## src/rtl/bus_ctrl_sequencer.sv

```systemverilog
// bus_ctrl_sequencer: cycle-stepped control unit for the datapath bus.
// Fetches one instruction (T0..T2) and then, for three-register ALU ops
// (opcode 0-11), immediate ALU ops (12-14) and ldi (15), drives the execute
// strobes (T3..T5). Opcodes above 15 take a single ILL cycle instead.
//
// Ports:
//   clock, clear_n        - clock (rising edge), asynchronous active-low clear
//   start                 - run one instruction; only looked at in IDLE
//   mem_ready             - memory read data valid this cycle
//   ir[31:0]              - opcode [31:27], Ra [26:23], Rb [22:19], Rc [18:15]
//   R_out, R_in [15:0]    - one-hot register drive / load strobes
//   PCout .. BAout        - single-bit datapath strobes
//   alu_op[4:0]           - ALU operation, meaningful only with Zin
//   busy, done, illegal   - status: T0..T5 / completion pulse / bad opcode pulse
module bus_ctrl_sequencer (
  input  logic        clock,
  input  logic        clear_n,
  input  logic        start,
  input  logic        mem_ready,
  input  logic [31:0] ir,
  output logic [15:0] R_out,
  output logic [15:0] R_in,
  output logic        PCout,
  output logic        PCin,
  output logic        IncPC,
  output logic        MARin,
  output logic        MDRin,
  output logic        MDRout,
  output logic        Read,
  output logic        IRin,
  output logic        Yin,
  output logic        Zin,
  output logic        Zlowout,
  output logic        Cout,
  output logic        BAout,
  output logic [4:0]  alu_op,
  output logic        busy,
  output logic        done,
  output logic        illegal
);

  typedef enum logic [2:0] {
    StIdle, StT0, StT1, StT2, StT3, StT4, StT5, StIll
  } state_e;

  state_e state_q, state_d;

  logic [4:0] opcode;
  logic [3:0] ra, rb, rc;
  logic       unused_ir;

  assign opcode    = ir[31:27];
  assign ra        = ir[26:23];
  assign rb        = ir[22:19];
  assign rc        = ir[18:15];
  // The constant field C is consumed by the datapath, not by this sequencer.
  assign unused_ir = ^ir[14:0];

  always_ff @(posedge clock or negedge clear_n) begin
    if (!clear_n) begin
      state_q <= StIdle;
    end else begin
      state_q <= state_d;
    end
  end

  always_comb begin
    state_d = state_q;
    unique case (state_q)
      StIdle:  if (start) state_d = StT0;
      StT0:    state_d = StT1;
      StT1:    if (mem_ready) state_d = StT2;
      StT2:    state_d = (opcode <= 5'd15) ? StT3 : StIll;
      StT3:    state_d = StT4;
      StT4:    state_d = StT5;
      StT5:    state_d = StIdle;
      StIll:   state_d = StIdle;
      default: state_d = StIdle;
    endcase
  end

  // IDLE decodes to all-zero, so the asynchronous clear zeroes every output.
  always_comb begin
    R_out   = '0;
    R_in    = '0;
    PCout   = 1'b0;
    PCin    = 1'b0;
    IncPC   = 1'b0;
    MARin   = 1'b0;
    MDRin   = 1'b0;
    MDRout  = 1'b0;
    Read    = 1'b0;
    IRin    = 1'b0;
    Yin     = 1'b0;
    Zin     = 1'b0;
    Zlowout = 1'b0;
    Cout    = 1'b0;
    BAout   = 1'b0;
    alu_op  = 5'd0;
    busy    = 1'b0;
    done    = 1'b0;
    illegal = 1'b0;
    unique case (state_q)
      StT0: begin
        busy  = 1'b1;
        PCout = 1'b1;
        MARin = 1'b1;
        IncPC = 1'b1;
        Zin   = 1'b1;
      end
      StT1: begin
        // PC and MDR load only on the data-valid cycle, so PC advances once.
        busy    = 1'b1;
        Zlowout = 1'b1;
        Read    = 1'b1;
        PCin    = mem_ready;
        MDRin   = mem_ready;
      end
      StT2: begin
        busy   = 1'b1;
        MDRout = 1'b1;
        IRin   = 1'b1;
      end
      StT3: begin
        busy  = 1'b1;
        R_out = 16'h0001 << rb;
        Yin   = 1'b1;
        // ldi relies on Rb=0 turning the bus into a constant zero.
        BAout = (opcode == 5'd15);
      end
      StT4: begin
        busy = 1'b1;
        Zin  = 1'b1;
        if (opcode <= 5'd11) begin
          R_out  = 16'h0001 << rc;
          alu_op = opcode;
        end else begin
          Cout = 1'b1;
          unique case (opcode)
            5'd13:   alu_op = 5'd2;
            5'd14:   alu_op = 5'd3;
            default: alu_op = 5'd0;  // addi and ldi both add
          endcase
        end
      end
      StT5: begin
        busy    = 1'b1;
        Zlowout = 1'b1;
        R_in    = 16'h0001 << ra;
        done    = 1'b1;
      end
      StIll: begin
        illegal = 1'b1;
      end
      default: ;
    endcase
  end

endmodule

```

## config.mk

```make
export PLATFORM = ihp-sg13g2
export DESIGN_NAME = bus_ctrl_sequencer
export DESIGN_NICKNAME = d
export VERILOG_FILES = /design/src/rtl/bus_ctrl_sequencer.sv
export SDC_FILE = /design/constraint.sdc
export NUM_CORES = 1
export LEC_CHECK = 0
export ABC_AREA = 1
export BUFFER_PORTS_ARGS = -buffer_cell sg13g2_buf_2
export CORE_AREA = 22 22 85 88
export DETAILED_ROUTE_END_ITERATION = 6
export DIE_AREA = 0 0 107 110
export GPL_ROUTABILITY_DRIVEN = 1
export PLACE_DENSITY = 0.8
export SLEW_MARGIN = 30
export SYNTH_ARGS = -nofsm -noshare
export SYNTH_HDL_FRONTEND = slang
export SYNTH_SLANG_ARGS = --single-unit
```

## constraint.sdc

```tcl
create_clock -name clock -period 2.3 [get_ports clock]
set_clock_uncertainty 0.2 [all_clocks]
set_input_delay 0.23 -clock clock [delete_from_list [all_inputs] [get_ports clock]]
set_output_delay 0.23 -clock clock [all_outputs]
set_load 0.1 [all_outputs]
```

==> After elaboration in Yosys (flattened, before gate mapping) <==
Index checks and enable logic that the tools add are counted.
{ "classes": {"add_sub_neg": 0, "n_mul": 0, "div_mod_pow": 0, "magnitude_cmp": 2, "eq_ne": 12, "shift": 3, "muxes": 23, "bitwise_logic": 0, "n_reduce_logical": 6} }
{ "ops": {"columns": ["operator", "n"], "rows": [
  ["$shl A1 B4 Y16 const A", 3],
  ["$mux W16", 2],
  ["$pmux W16 S2", 1],
  ["$pmux W3 S7", 1],
  ["$eq A5 B4 Y1 const B", 3],
  ["$mux W1", 13],
  ["$eq A3 B3 Y1 const B", 4],
  ["$le A5 B4 Y1 const B", 2],
  ["$mux W5", 2],
  ["$eq A3 B2 Y1 const B", 2],
  ["$mux W3", 2],
  ["$reduce_or A2 Y1", 3],
  ["$reduce_or A6 Y1", 1],
  ["$ne A2 B2 Y1 const B", 2],
  ["$pmux W2 S2", 1],
  ["$eq A3 B1 Y1 const B", 1],
  ["$logic_not A3 Y1", 1],
  ["$mux W2", 1],
  ["$reduce_and A2 Y1", 1]
]} }
{ "word_totals": {"regBits": 3, "latch_bits": 0, "mem_bits_rw": 0, "rom_bits": 0, "word_cells": 47, "n_memories": 0} }

==> Depth between registers and ports, before layout <==
Gate-level depths: netlist of the first run.
{ "logic_depth": {"word_depth": 4, "depth_mapped": 6} }

==> Worst setup path after synthesis of the first run <==
Ideal clock, no wire load.
{ "synth_path": {"path_type": "reg-to-output", "start": "register state_q[0]", "end": "output R_in[1]", "t_arrival_ns": 1.848, "slack_ns": 0.022, "stages_incl_launch_ff": 6, "path_cell_list": "dfrbpq_1 > inv_1 > nand2_2 > nor2_2 > nand2b_2 > nor3_1"} }
{ "synth_between": {"elab_chain_cells": 2} }
{ "synth_lines": {"columns": ["item", "line", "text"], "rows": [
  ["from (decl)", "46", "state_e state_q, state_d;"],
  ["from (signal assigned)", "61", "state_q <= StIdle;"],
  ["from (signal assigned)", "63", "state_q <= state_d;"],
  ["$eq A3 B3 Y1", "103", "unique case (state_q)"],
  ["$mux W16", "103", null],
  ["to (decl)", "22", "output logic [15:0] R_in,"]
]} }
Every way passes these cells.

==> Worst setup path after layout of the first run <==
{ "layout_path": {"start": "register state_q[2]", "end": "output R_out[13]"} }
{ "layout_between": {"elab_chain_cells": 2, "word_cells_on_any_way": 3, "cone_classes": "eq/ne: 2; mux: 1"} }
{ "layout_lines": {"columns": ["item", "line", "text"], "rows": [
  ["$eq A3 B3 Y1", "103", null],
  ["$pmux W16 S2 *", "103", null],
  ["to (decl)", "21", "output logic [15:0] R_out,"]
]} }
Every way passes the cells marked *; elsewhere a longest branch is shown, timed or not.

==> results of run 1 <==
-- power by group --
group | switching, mW | internal, mW
combinational | 0.541 | 0.115
sequential | 0.0228 | 0.107
clock | 0.0163 | 0.0267
-- path summary, 6_finish.rpt --
| kind | start | end | slack, ns |
|---|---|---|---|
| setup / recovery | state_q[2] | R_out[13] | 0.53 |
| hold / removal | clear_n | state_q[1] | 0.08 |
| setup reg to reg | state_q[2] | state_q[0] | 1.31 |
| hold reg to reg | state_q[0] | state_q[1] | 0.23 |
| max in group asynchronous | clear_n | state_q[0] | 1.80 |
| min in group clock | mem_ready | state_q[0] | 0.12 |
-- through the flow --
stage | area [um2] | util [%] | total power, mW | hold WS [ns] | instances
detailed placement | 2050 | 50.7 | 0.790 | 0.218 | 226
CTS | 2080 | 51.5 | 0.834 | 0.0778 | 230
global placement | 2050 | 50.7 | 0.783 | 0.221 | 226
global route | 2080 | 51.5 | 0.870 | 0.0684 | 230
finish | 2080 | 51.5 | 0.829 | 0.0778 | 230
floorplan | 1470 | - | 0.680 | 0.127 | 161
-- cell type report --
type / instances / area (um2)
Multi-Input combinational cell: 129 / 1130
Inverter: 20 / 109
Clock buffer: 3 / 27.2
Fill cell: 267 / 1960
Tie cell: 1 / 7.26
Clock inverter: 1 / 5.44
Timing Repair Buffer: 73 / 660
Sequential cell: 3 / 147
-- cells in the mapped netlist (all sizes together), types with 2 or more instances --
master	instances	area share [%]
nor2b	4	3.0
nor2	14	7.9
inv	20	7.4
nor3	34	24
dfrbpq	3	10
nand2	63	32
nand3	6	3.7
buf	8	5.5
a21oi	2	1.2
nand3b	2	1.7
-- per-layer routing --
metal | up-vias | part of all wire, % | GRT usage (%)
Metal1 | 642 | - | -
Metal2 | 465 | 63 | 16.4
Metal3 | 12 | 36 | 7.48
Metal4 | 0 | 0.98 | 0.245
Metal5 | - | 0 | 0
-- cell usage in the layout (no fill, tap or decap) --
cell	count
sg13g2_buf_2	75
sg13g2_o21ai_1	1
sg13g2_dfrbpq_1	3
sg13g2_nand4_1	1
sg13g2_nor2_1	10
sg13g2_nand3b_1	2
sg13g2_nand2_1	60
sg13g2_nor2b_1	2
sg13g2_buf_1	1
sg13g2_tielo	1
sg13g2_nand3_1	6
sg13g2_nor2_2	4
sg13g2_a21oi_1	2
sg13g2_nor3_1	28
sg13g2_inv_1	21
sg13g2_xnor2_1	1
sg13g2_nor3_2	6
sg13g2_nand2b_2	1
sg13g2_nand2_2	3
sg13g2_nor2b_2	2
-- logic make-up (layout without fill, tap and decap cells) --
group / count (synthesis) / count (layout) / synth area share, %
simple gates: 125 / 125 / 73.7
buf+inv: 28 / 97 / 12.9
compound gates: 3 / 3 / 1.85
flops: 3 / 3 / 9.99
other cells: 1 / 1 / 0.493
xor+xnor: 1 / 1 / 0.986
==> run_results.csv, run 1 <==
group,metric,value,unit
outcome,status,"completed",
routing,drt_wl_total,4820,um
floorplanning,number_of_rows_created_at_floorplan,17,
setup_path,critical-path-top-delay-family,"simple AND/OR/NAND/NOR gates",
timing,finalCritPeriodShare,76.9,%
clock_network,root_buffer,"sg13g2_buf_2",
setup_path,crit_path_top_delay_cell,"sg13g2_nand3_1",
routing,metal3_wirelength,1730,um
timing,min_period,1.77,ns
floorplanning,floorplan.initialDensity,36.4,%
timing,drv_fanout,0,
floorplanning,fp.dieW,107,um
logic_synthesis,postSynthRegisterBits,3,
power,p_leak,133,nW
routing,wire_per_inst,21.0,um
power,irDropWorstVdd,0.00467,V
logic_synthesis,post_synth_inst_count,161,
flow_run,drv_cap,0,
setup_path,crit_path_max_fo,8,
timing,final-hold-violation-count,0,
clock_network,post_cts.repair.setup_buffers,0,
placement,place.gp.congestion,0.512,
logic_synthesis,synthesis.nets,197,
floorplanning,die_footprint,11800,um2
routing,drtIter0Drc,93,
global_route,antenna_found_initial,0,
logic_synthesis,synthesis.area,1470,um2
final_layout,largest_reg_flops,3,
final_layout,fin_nets,267,
routing,final_antenna_net_count,0,
global_route,first_global_vias,1136,
final_layout,antenna_cells,0,
timing,max_slew_margin,88.2,%
placement,post-place-ws,0.671,ns
placement,dp_hpwl,4280,um
placement,portBuffers,72,
clock_network,cts.sink_count,3,
routing,viasPerCell,4.87,
setup_path,cp_arrival,1.34,ns
setup_path,worst_path_largest_cell_delay,0.30,ns
timing,timing.final.setup_violations,0,
routing,drtPass1Iterations,4,
setup_path,critPathCaptureType,"output port",
floorplanning,tapcell.inserted,0,
final_layout,registers_with_the_most_flip_flops,"state_q (3)",
clock_network,cts_hold_buffers,0,
setup_path,critPathMostFrequentCell,"sg13g2_nand2_1",
setup_path,timing.critical_path.from_type,"register",
min_path,worstHoldPathType,"input pin to async pin",
global_route,grt_pass1_wl,7500,um
clock_network,ctsLongestPathBuffers,2,
clock_network,ctsResizeCount,0,
routing,remaining_drc_errors,0,
global_route,grt_use_total,5.77,%
timing,final_max_slew_viol_count,0,
global_route,grt_start_max_net_pins,9,
setup_path,worst-path-buf-inv,2,
timing,maxClockFrequency,566,MHz
clock_network,clock_buffer_count_from_cts,3,
power,power_per_cell_area,398,nW/um2
setup_path,critical_path_required,1.87,ns
logic_synthesis,synth.lib_cells_used.distinct,21,
floorplanning,ioPinCount,89,
logic_synthesis,synth_area_per_cell,9.14,um2
logic_synthesis,synth_warnings,1,
timing,rsz0062_at_grt,"false",
floorplanning,floorplan.die.height,110,um
timing,timing.final.ws_setup,0.532,ns
routing,vias_after_detailed_routing,1119,
clock_network,clk_latency,0.14,ns
setup_path,path_cells,"nand3_1, buf_1, nor3_2, nand2_1, nand2_1, buf_2",
floorplanning,fp.coreArea,4040,um2
logic_synthesis,synth_flop_cell,"sg13g2_dfrbpq_1",
global_route,grt_overflow,0,
final_layout,drive_gt1_share,39.6,%
setup_path,cp_num_cells,6,
timing,timing.setup.tns,0,ns
logic_synthesis,yosysSeqAreaShare,9.99,%
final_layout,largest-register,"state_q",
setup_path,timing.setup.critical_path_class,"register to output port",
setup_path,r2r.worst_path.cells,4,
clock_network,clk_pin_slew,0.03,ns
clock_network,htree_levels,1,
clock_network,cts_tree,"done",
timing,worst_slew_pin_slew,0.295,ns
routing,metal4_wirelength,47,um
routing,route.layer.metal2.wl,3040,um
final_layout,signed_area_change_from_the_synthesized_netlist_to_the_final_layout,41.6,%
Power figures use the tool's default switching activity.
==> inputs of run 2 (changes only) <==
- clock period: 2.3 -> 1.7 ns (I/O delays scaled with it)
==> run_results.csv, run 2 (synthesis results as in run 1) <==
group,metric,value,unit
setup_path,worstSetupEndpoint,"R_out[9]",
final_layout,largest-register,"state_q",
routing,remaining_drc_errors,0,
power,irDropWorstVdd,0.00339,V
clock_network,cts.sink_count,3,
setup_path,timing.critical_path.from_type,"register",
routing,vias_after_detailed_routing,1155,
floorplanning,die_footprint,11800,um2
routing,drt_wl_total,4940,um
min_path,worstHoldPathType,"input pin to async pin",
setup_path,endpoint_of_the_lowest_slack_register_to_register_path,"state_q[0]",
final_layout,largest_reg_flops,3,
clock_network,cts_hold_buffers,0,
setup_path,critPathCaptureType,"output port",
timing,final_max_slew_viol_count,0,
global_route,grt_pass1_wl,7650,um
timing,max_slew_margin,91.0,%
routing,viasPerCell,4.98,
final_layout,layout.cell_area.non_filler,2250,um2
floorplanning,floorplan.die.height,110,um
final_layout,signed_area_change_from_the_synthesized_netlist_to_the_final_layout,52.9,%
clock_network,clock_buffer_count_from_cts,3,
clock_network,htree_levels,1,
placement,dpl_cell_area,2220,um2
setup_path,timing.setup.critical_path_class,"register to output port",
global_route,grt_start_max_net_pins,9,
clock_network,post_cts.repair.setup_buffers,0,
timing,timing.setup.tns,0,ns
clock_network,clk_latency,0.13,ns
floorplanning,fp.coreArea,4040,um2
timing,timing.final.setup_violations,0,
power,p_leak,117,nW
final_layout,area_taken_by_flip_flops_and_latches,151,um2
setup_path,critical_path_required,1.33,ns
routing,drtIter0Drc,65,
final_layout,fillCellCount,272,
routing,wire_per_inst,21.3,um
final_layout,antenna_cells,0,
placement,dp_hpwl,4380,um
floorplanning,tapcell.inserted,0,
setup_path,critical_path.startpoint,"state_q[2]",
floorplanning,number_of_rows_created_at_floorplan,17,
power,power_per_cell_area,513,nW/um2
setup_path,cp_arrival,1.21,ns
final_layout,fin_nets,269,
setup_path,r2r.worst_path.cells,4,
final_layout,drive_gt1_share,51.7,%
clock_network,root_buffer,"sg13g2_buf_2",
clock_network,cts_tree,"done",
global_route,grt_overflow,0,
setup_path,r2r_start,"state_q[2]",
routing,final_antenna_net_count,0,
global_route,first_global_vias,1150,
setup_path,crit_path_max_fo,8,
final_layout,top_library_cells_by_usage_in_the_layout_fill_and_taps_aside,"sg13g2_buf_2, sg13g2_nand2_1, sg13g2_nor3_2",
routing,drtPass1Iterations,4,
timing,drv_fanout,0,
timing,worst_slew_pin_slew,0.227,ns
timing,rsz0062_at_grt,"false",
floorplanning,fp.dieW,107,um
clock_network,ctsLongestPathBuffers,2,
timing,final.hold.worst_slack,0.0201,ns
outcome,status,"completed",
global_route,grt_use_total,5.78,%
setup_path,ff2ff_setup_slack,0.76,ns
timing,min_period,1.58,ns
final_layout,multi_input_area,1270,um2
global_route,antenna_found_initial,0,
clock_network,ctsResizeCount,0,
timing,final-hold-violation-count,0,
timing,maxClockFrequency,633,MHz
floorplanning,floorplan.initialDensity,36.4,%
final_layout,final_common_cell,"sg13g2_buf_2",
floorplanning,ioPinCount,89,
final_layout,final_core_util,55.7,%
clock_network,clk_pin_slew,0.03,ns
flow_run,drv_cap,0,
final_layout,registers_with_the_most_flip_flops,"state_q (3)",
placement,portBuffers,72,
placement,place.gp.congestion,0.567,
timing,finalCritPeriodShare,93.0,%
-- run 2: critical path, stage by stage (launching register included) --
cell             delay [ns]
sg13g2_dfrbpq_1        0.26
sg13g2_nand3_1         0.11
sg13g2_buf_2           0.13
sg13g2_buf_1           0.14
sg13g2_nor3_2          0.10
sg13g2_nand2_1         0.06
sg13g2_nand2_1         0.05
sg13g2_buf_2           0.22
-- run 2: worst min-delay path by stage --
stage | from | to | slack (ns)
after floorplan | clear_n | state_q[2] | 0.07
after global placement | clear_n | state_q[0] | 0.16
after detailed placement | clear_n | state_q[0] | 0.15
after CTS | clear_n | state_q[0] | 0.02
after global routing | clear_n | state_q[2] | 0.02
final | clear_n | state_q[0] | 0.02
-- run 2: area by class of cell --
cell class / instances / share of cell area, %
Sequential cell: 3 / 6.69
Inverter: 20 / 5.08
Clock buffer: 3 / 1.21
Clock inverter: 1 / 0.242
Multi-Input combinational cell: 129 / 56.4
Tie cell: 1 / 0.323
Timing Repair Buffer: 75 / 30.1
-- run 2: through the flow --
step / power, mW / cells / setup slack (ns)
CTS: 1.16 / 232 / 0.108
detailed placement: 1.11 / 228 / 0.249
finish: 1.15 / 232 / 0.119
global route: 1.21 / 232 / 0.00141
global placement: 1.10 / 228 / 0.270
floorplan: 0.948 / 161 / -0.197
-- run 2: metal layers --
layer | routed length [um] | GRT usage (%)
Metal2 | 2890 | 15.4
Metal3 | 2020 | 8.47
Metal4 | 32 | 0
Metal5 | 0 | 0
-- run 2: where the power goes --
group	internal (mW)	switching, mW	total, mW
sequential	0.149	0.0332	0.183
combinational	0.167	0.747	0.914
clock	0.0361	0.0207	0.0569
==> inputs of run 3 (changes only) <==
- clock period: 1.7 -> 1.8 ns (I/O delays scaled with it)
==> run_results.csv, run 3 (synthesis results as in run 1) <==
group,metric,value,unit
outcome,status,"completed",
setup_path,critPathCaptureType,"output port",
setup_path,r2r_start,"state_q[2]",
floorplanning,floorplan.initialDensity,36.4,%
final_layout,area_taken_by_flip_flops_and_latches,151,um2
clock_network,ctsLongestPathBuffers,2,
timing,final_max_slew_viol_count,0,
global_route,grt_overflow,0,
final_layout,signed_area_change_from_the_synthesized_netlist_to_the_final_layout,51.4,%
placement,dp_hpwl,4300,um
setup_path,critical_path.startpoint,"state_q[1]",
setup_path,critical_path_required,1.42,ns
routing,vias_after_detailed_routing,1142,
global_route,metal4_usage,0.0408,%
flow_run,drv_cap,0,
global_route,grt.metal3_usage,8.34,%
routing,viasPerCell,4.94,
timing,final-hold-violation-count,0,
clock_network,cts_hold_buffers,0,
placement,place.gp.congestion,0.518,
floorplanning,ioPinCount,89,
timing,worst_slew_pin_slew,0.256,ns
timing,drv_fanout,0,
final_layout,largest_reg_flops,3,
timing,timing.final.ws_setup,0.205,ns
final_layout,fillCellCount,278,
floorplanning,floorplan.die.height,110,um
global_route,grt_use_total,5.73,%
clock_network,clock_buffer_count_from_cts,3,
timing,finalCritPeriodShare,88.6,%
final_layout,drive_gt1_share,49.8,%
final_layout,largest-register,"state_q",
global_route,grt_start_max_net_pins,9,
clock_network,cts.sink_count,3,
power,p_seq_share,15.2,%
power,irDropWorstVdd,0.00334,V
routing,wire_per_inst,21.1,um
power,clockPowerShare,5.1,%
clock_network,cts_tree,"done",
routing,final_antenna_net_count,0,
clock_network,root_buffer,"sg13g2_buf_2",
timing,timing.setup.tns,0,ns
routing,drtIter0Drc,40,
timing,rsz0062_at_grt,"false",
final_layout,antenna_cells,0,
placement,number_of_instances_in_the_placed_design,227,
setup_path,timing.critical_path.from_type,"register",
global_route,grt_pass1_wl,7420,um
global_route,first_global_vias,1172,
power,switching_share,69.4,%
power,p_leak,120,nW
floorplanning,number_of_rows_created_at_floorplan,17,
timing,timing.final.setup_violations,0,
routing,drtPass1Iterations,4,
power,power.share.combinational,79.7,%
global_route,grt.metal2_usage,15.3,%
floorplanning,tapcell.inserted,0,
clock_network,clk_pin_slew,0.03,ns
global_route,grt.busiest_layer,"Metal2",
final_layout,final_common_cell,"sg13g2_buf_2",
setup_path,cp_arrival,1.22,ns
final_layout,fin_nets,268,
power,power_per_cell_area,489,nW/um2
power,switchingPower,0.756,mW
power,internal_power,0.333,mW
setup_path,timing.setup.critical_path_class,"register to output port",
floorplanning,die_footprint,11800,um2
routing,drt_wl_total,4880,um
clock_network,ctsResizeCount,0,
placement,post-place-ws,0.336,ns
global_route,antenna_found_initial,0,
timing,maxClockFrequency,627,MHz
floorplanning,fp.dieW,107,um
floorplanning,fp.coreArea,4040,um2
clock_network,clk_latency,0.14,ns
clock_network,htree_levels,1,
final_layout,top_library_cells_by_usage_in_the_layout_fill_and_taps_aside,"sg13g2_buf_2, sg13g2_nand2_1, sg13g2_nor3_2",
min_path,worstHoldPathType,"input pin to async pin",
setup_path,crit_path_max_fo,7,
placement,portBuffers,72,
final_layout,layout.cells.non_filler,231,
clock_network,post_cts.repair.setup_buffers,0,
final_layout,multi_input_area,1250,um2
timing,final.hold.worst_slack,0.0256,ns
timing,min_period,1.60,ns
timing,max_slew_margin,89.8,%
routing,remaining_drc_errors,0,
final_layout,registers_with_the_most_flip_flops,"state_q (3)",
==> run 3: cell types whose count changed in the layout (fill, tap and decap cells not counted) <==
cell,before,now
sg13g2_nor2_2,10,7
sg13g2_buf_2,76,75
sg13g2_nor3_2,22,21
sg13g2_nor2_1,4,7
sg13g2_buf_1,2,1
sg13g2_nor3_1,12,13
sg13g2_inv_1,18,19
sg13g2_inv_2,3,2
sg13g2_buf_4,0,1
==> run 3: worst paths after layout <==
| kind | slack (ns) | endpoint | cells after the start |
|---|---|---|---|
| worst min-delay path | 0.03 | state_q[1] | 1 |
| max in group asynchronous | 1.35 | state_q[2] | 1 |
| worst max-delay path | 0.20 | R_out[1] | 7 |
| worst min register to register | 0.23 | state_q[1] | 2 |
| min in group clock | 0.06 | state_q[0] | 3 |
| worst max register to register | 0.74 | state_q[0] | 5 |
==> run 3: worst max-delay path, cell delays in order (launching register included) <==
cell and delay, ns:
sg13g2_dfrbpq_2 0.21, sg13g2_inv_1 0.05, sg13g2_nand3_1 0.23, sg13g2_buf_4 0.17
sg13g2_nor3_2 0.10, sg13g2_nand2_1 0.07, sg13g2_nand2_1 0.04, sg13g2_buf_2 0.21
==> run 3: area by class of cell <==
cell class / count / share of cell area, %
Tie cell: 1 / 0.326
Clock inverter: 1 / 0.244
Timing Repair Buffer: 74 / 30.3
Multi-Input combinational cell: 129 / 56.1
Clock buffer: 3 / 1.22
Inverter: 20 / 5.05
Sequential cell: 3 / 6.76
==> run 3: power groups by stage <==
stage               Clock [mW]  Combinational (mW)  Sequential, mW
floorplan                    0               0.732           0.160
global placement             0               0.869           0.166
detailed placement           0               0.876           0.166
CTS                     0.0557               0.876           0.166
global route            0.0599               0.912           0.169
finish                  0.0555               0.869           0.165
==> run 3: metrics by stage <==
| stage | instance area, um2 | power [mW] | utilization, % |
|---|---|---|---|
| 5_1_grt | 2230 | 1.14 | 55.1 |
| 6_report | 2230 | 1.09 | 55.1 |
| 3_5_place_dp | 2200 | 1.04 | 54.3 |
| 3_3_place_gp | 2200 | 1.03 | 54.3 |
| 2_1_floorplan | 1600 | 0.892 | - |
| 4_1_cts | 2230 | 1.10 | 55.1 |
==> run 3: routing by layer <==
layer | wire, um | vias up | share of wire (%)
Metal2 | 2900 | 494 | 59
Metal1 | - | 644 | -
Metal4 | 17 | 0 | 0.35
Metal3 | 1970 | 4 | 40
Metal5 | 0 | - | 0
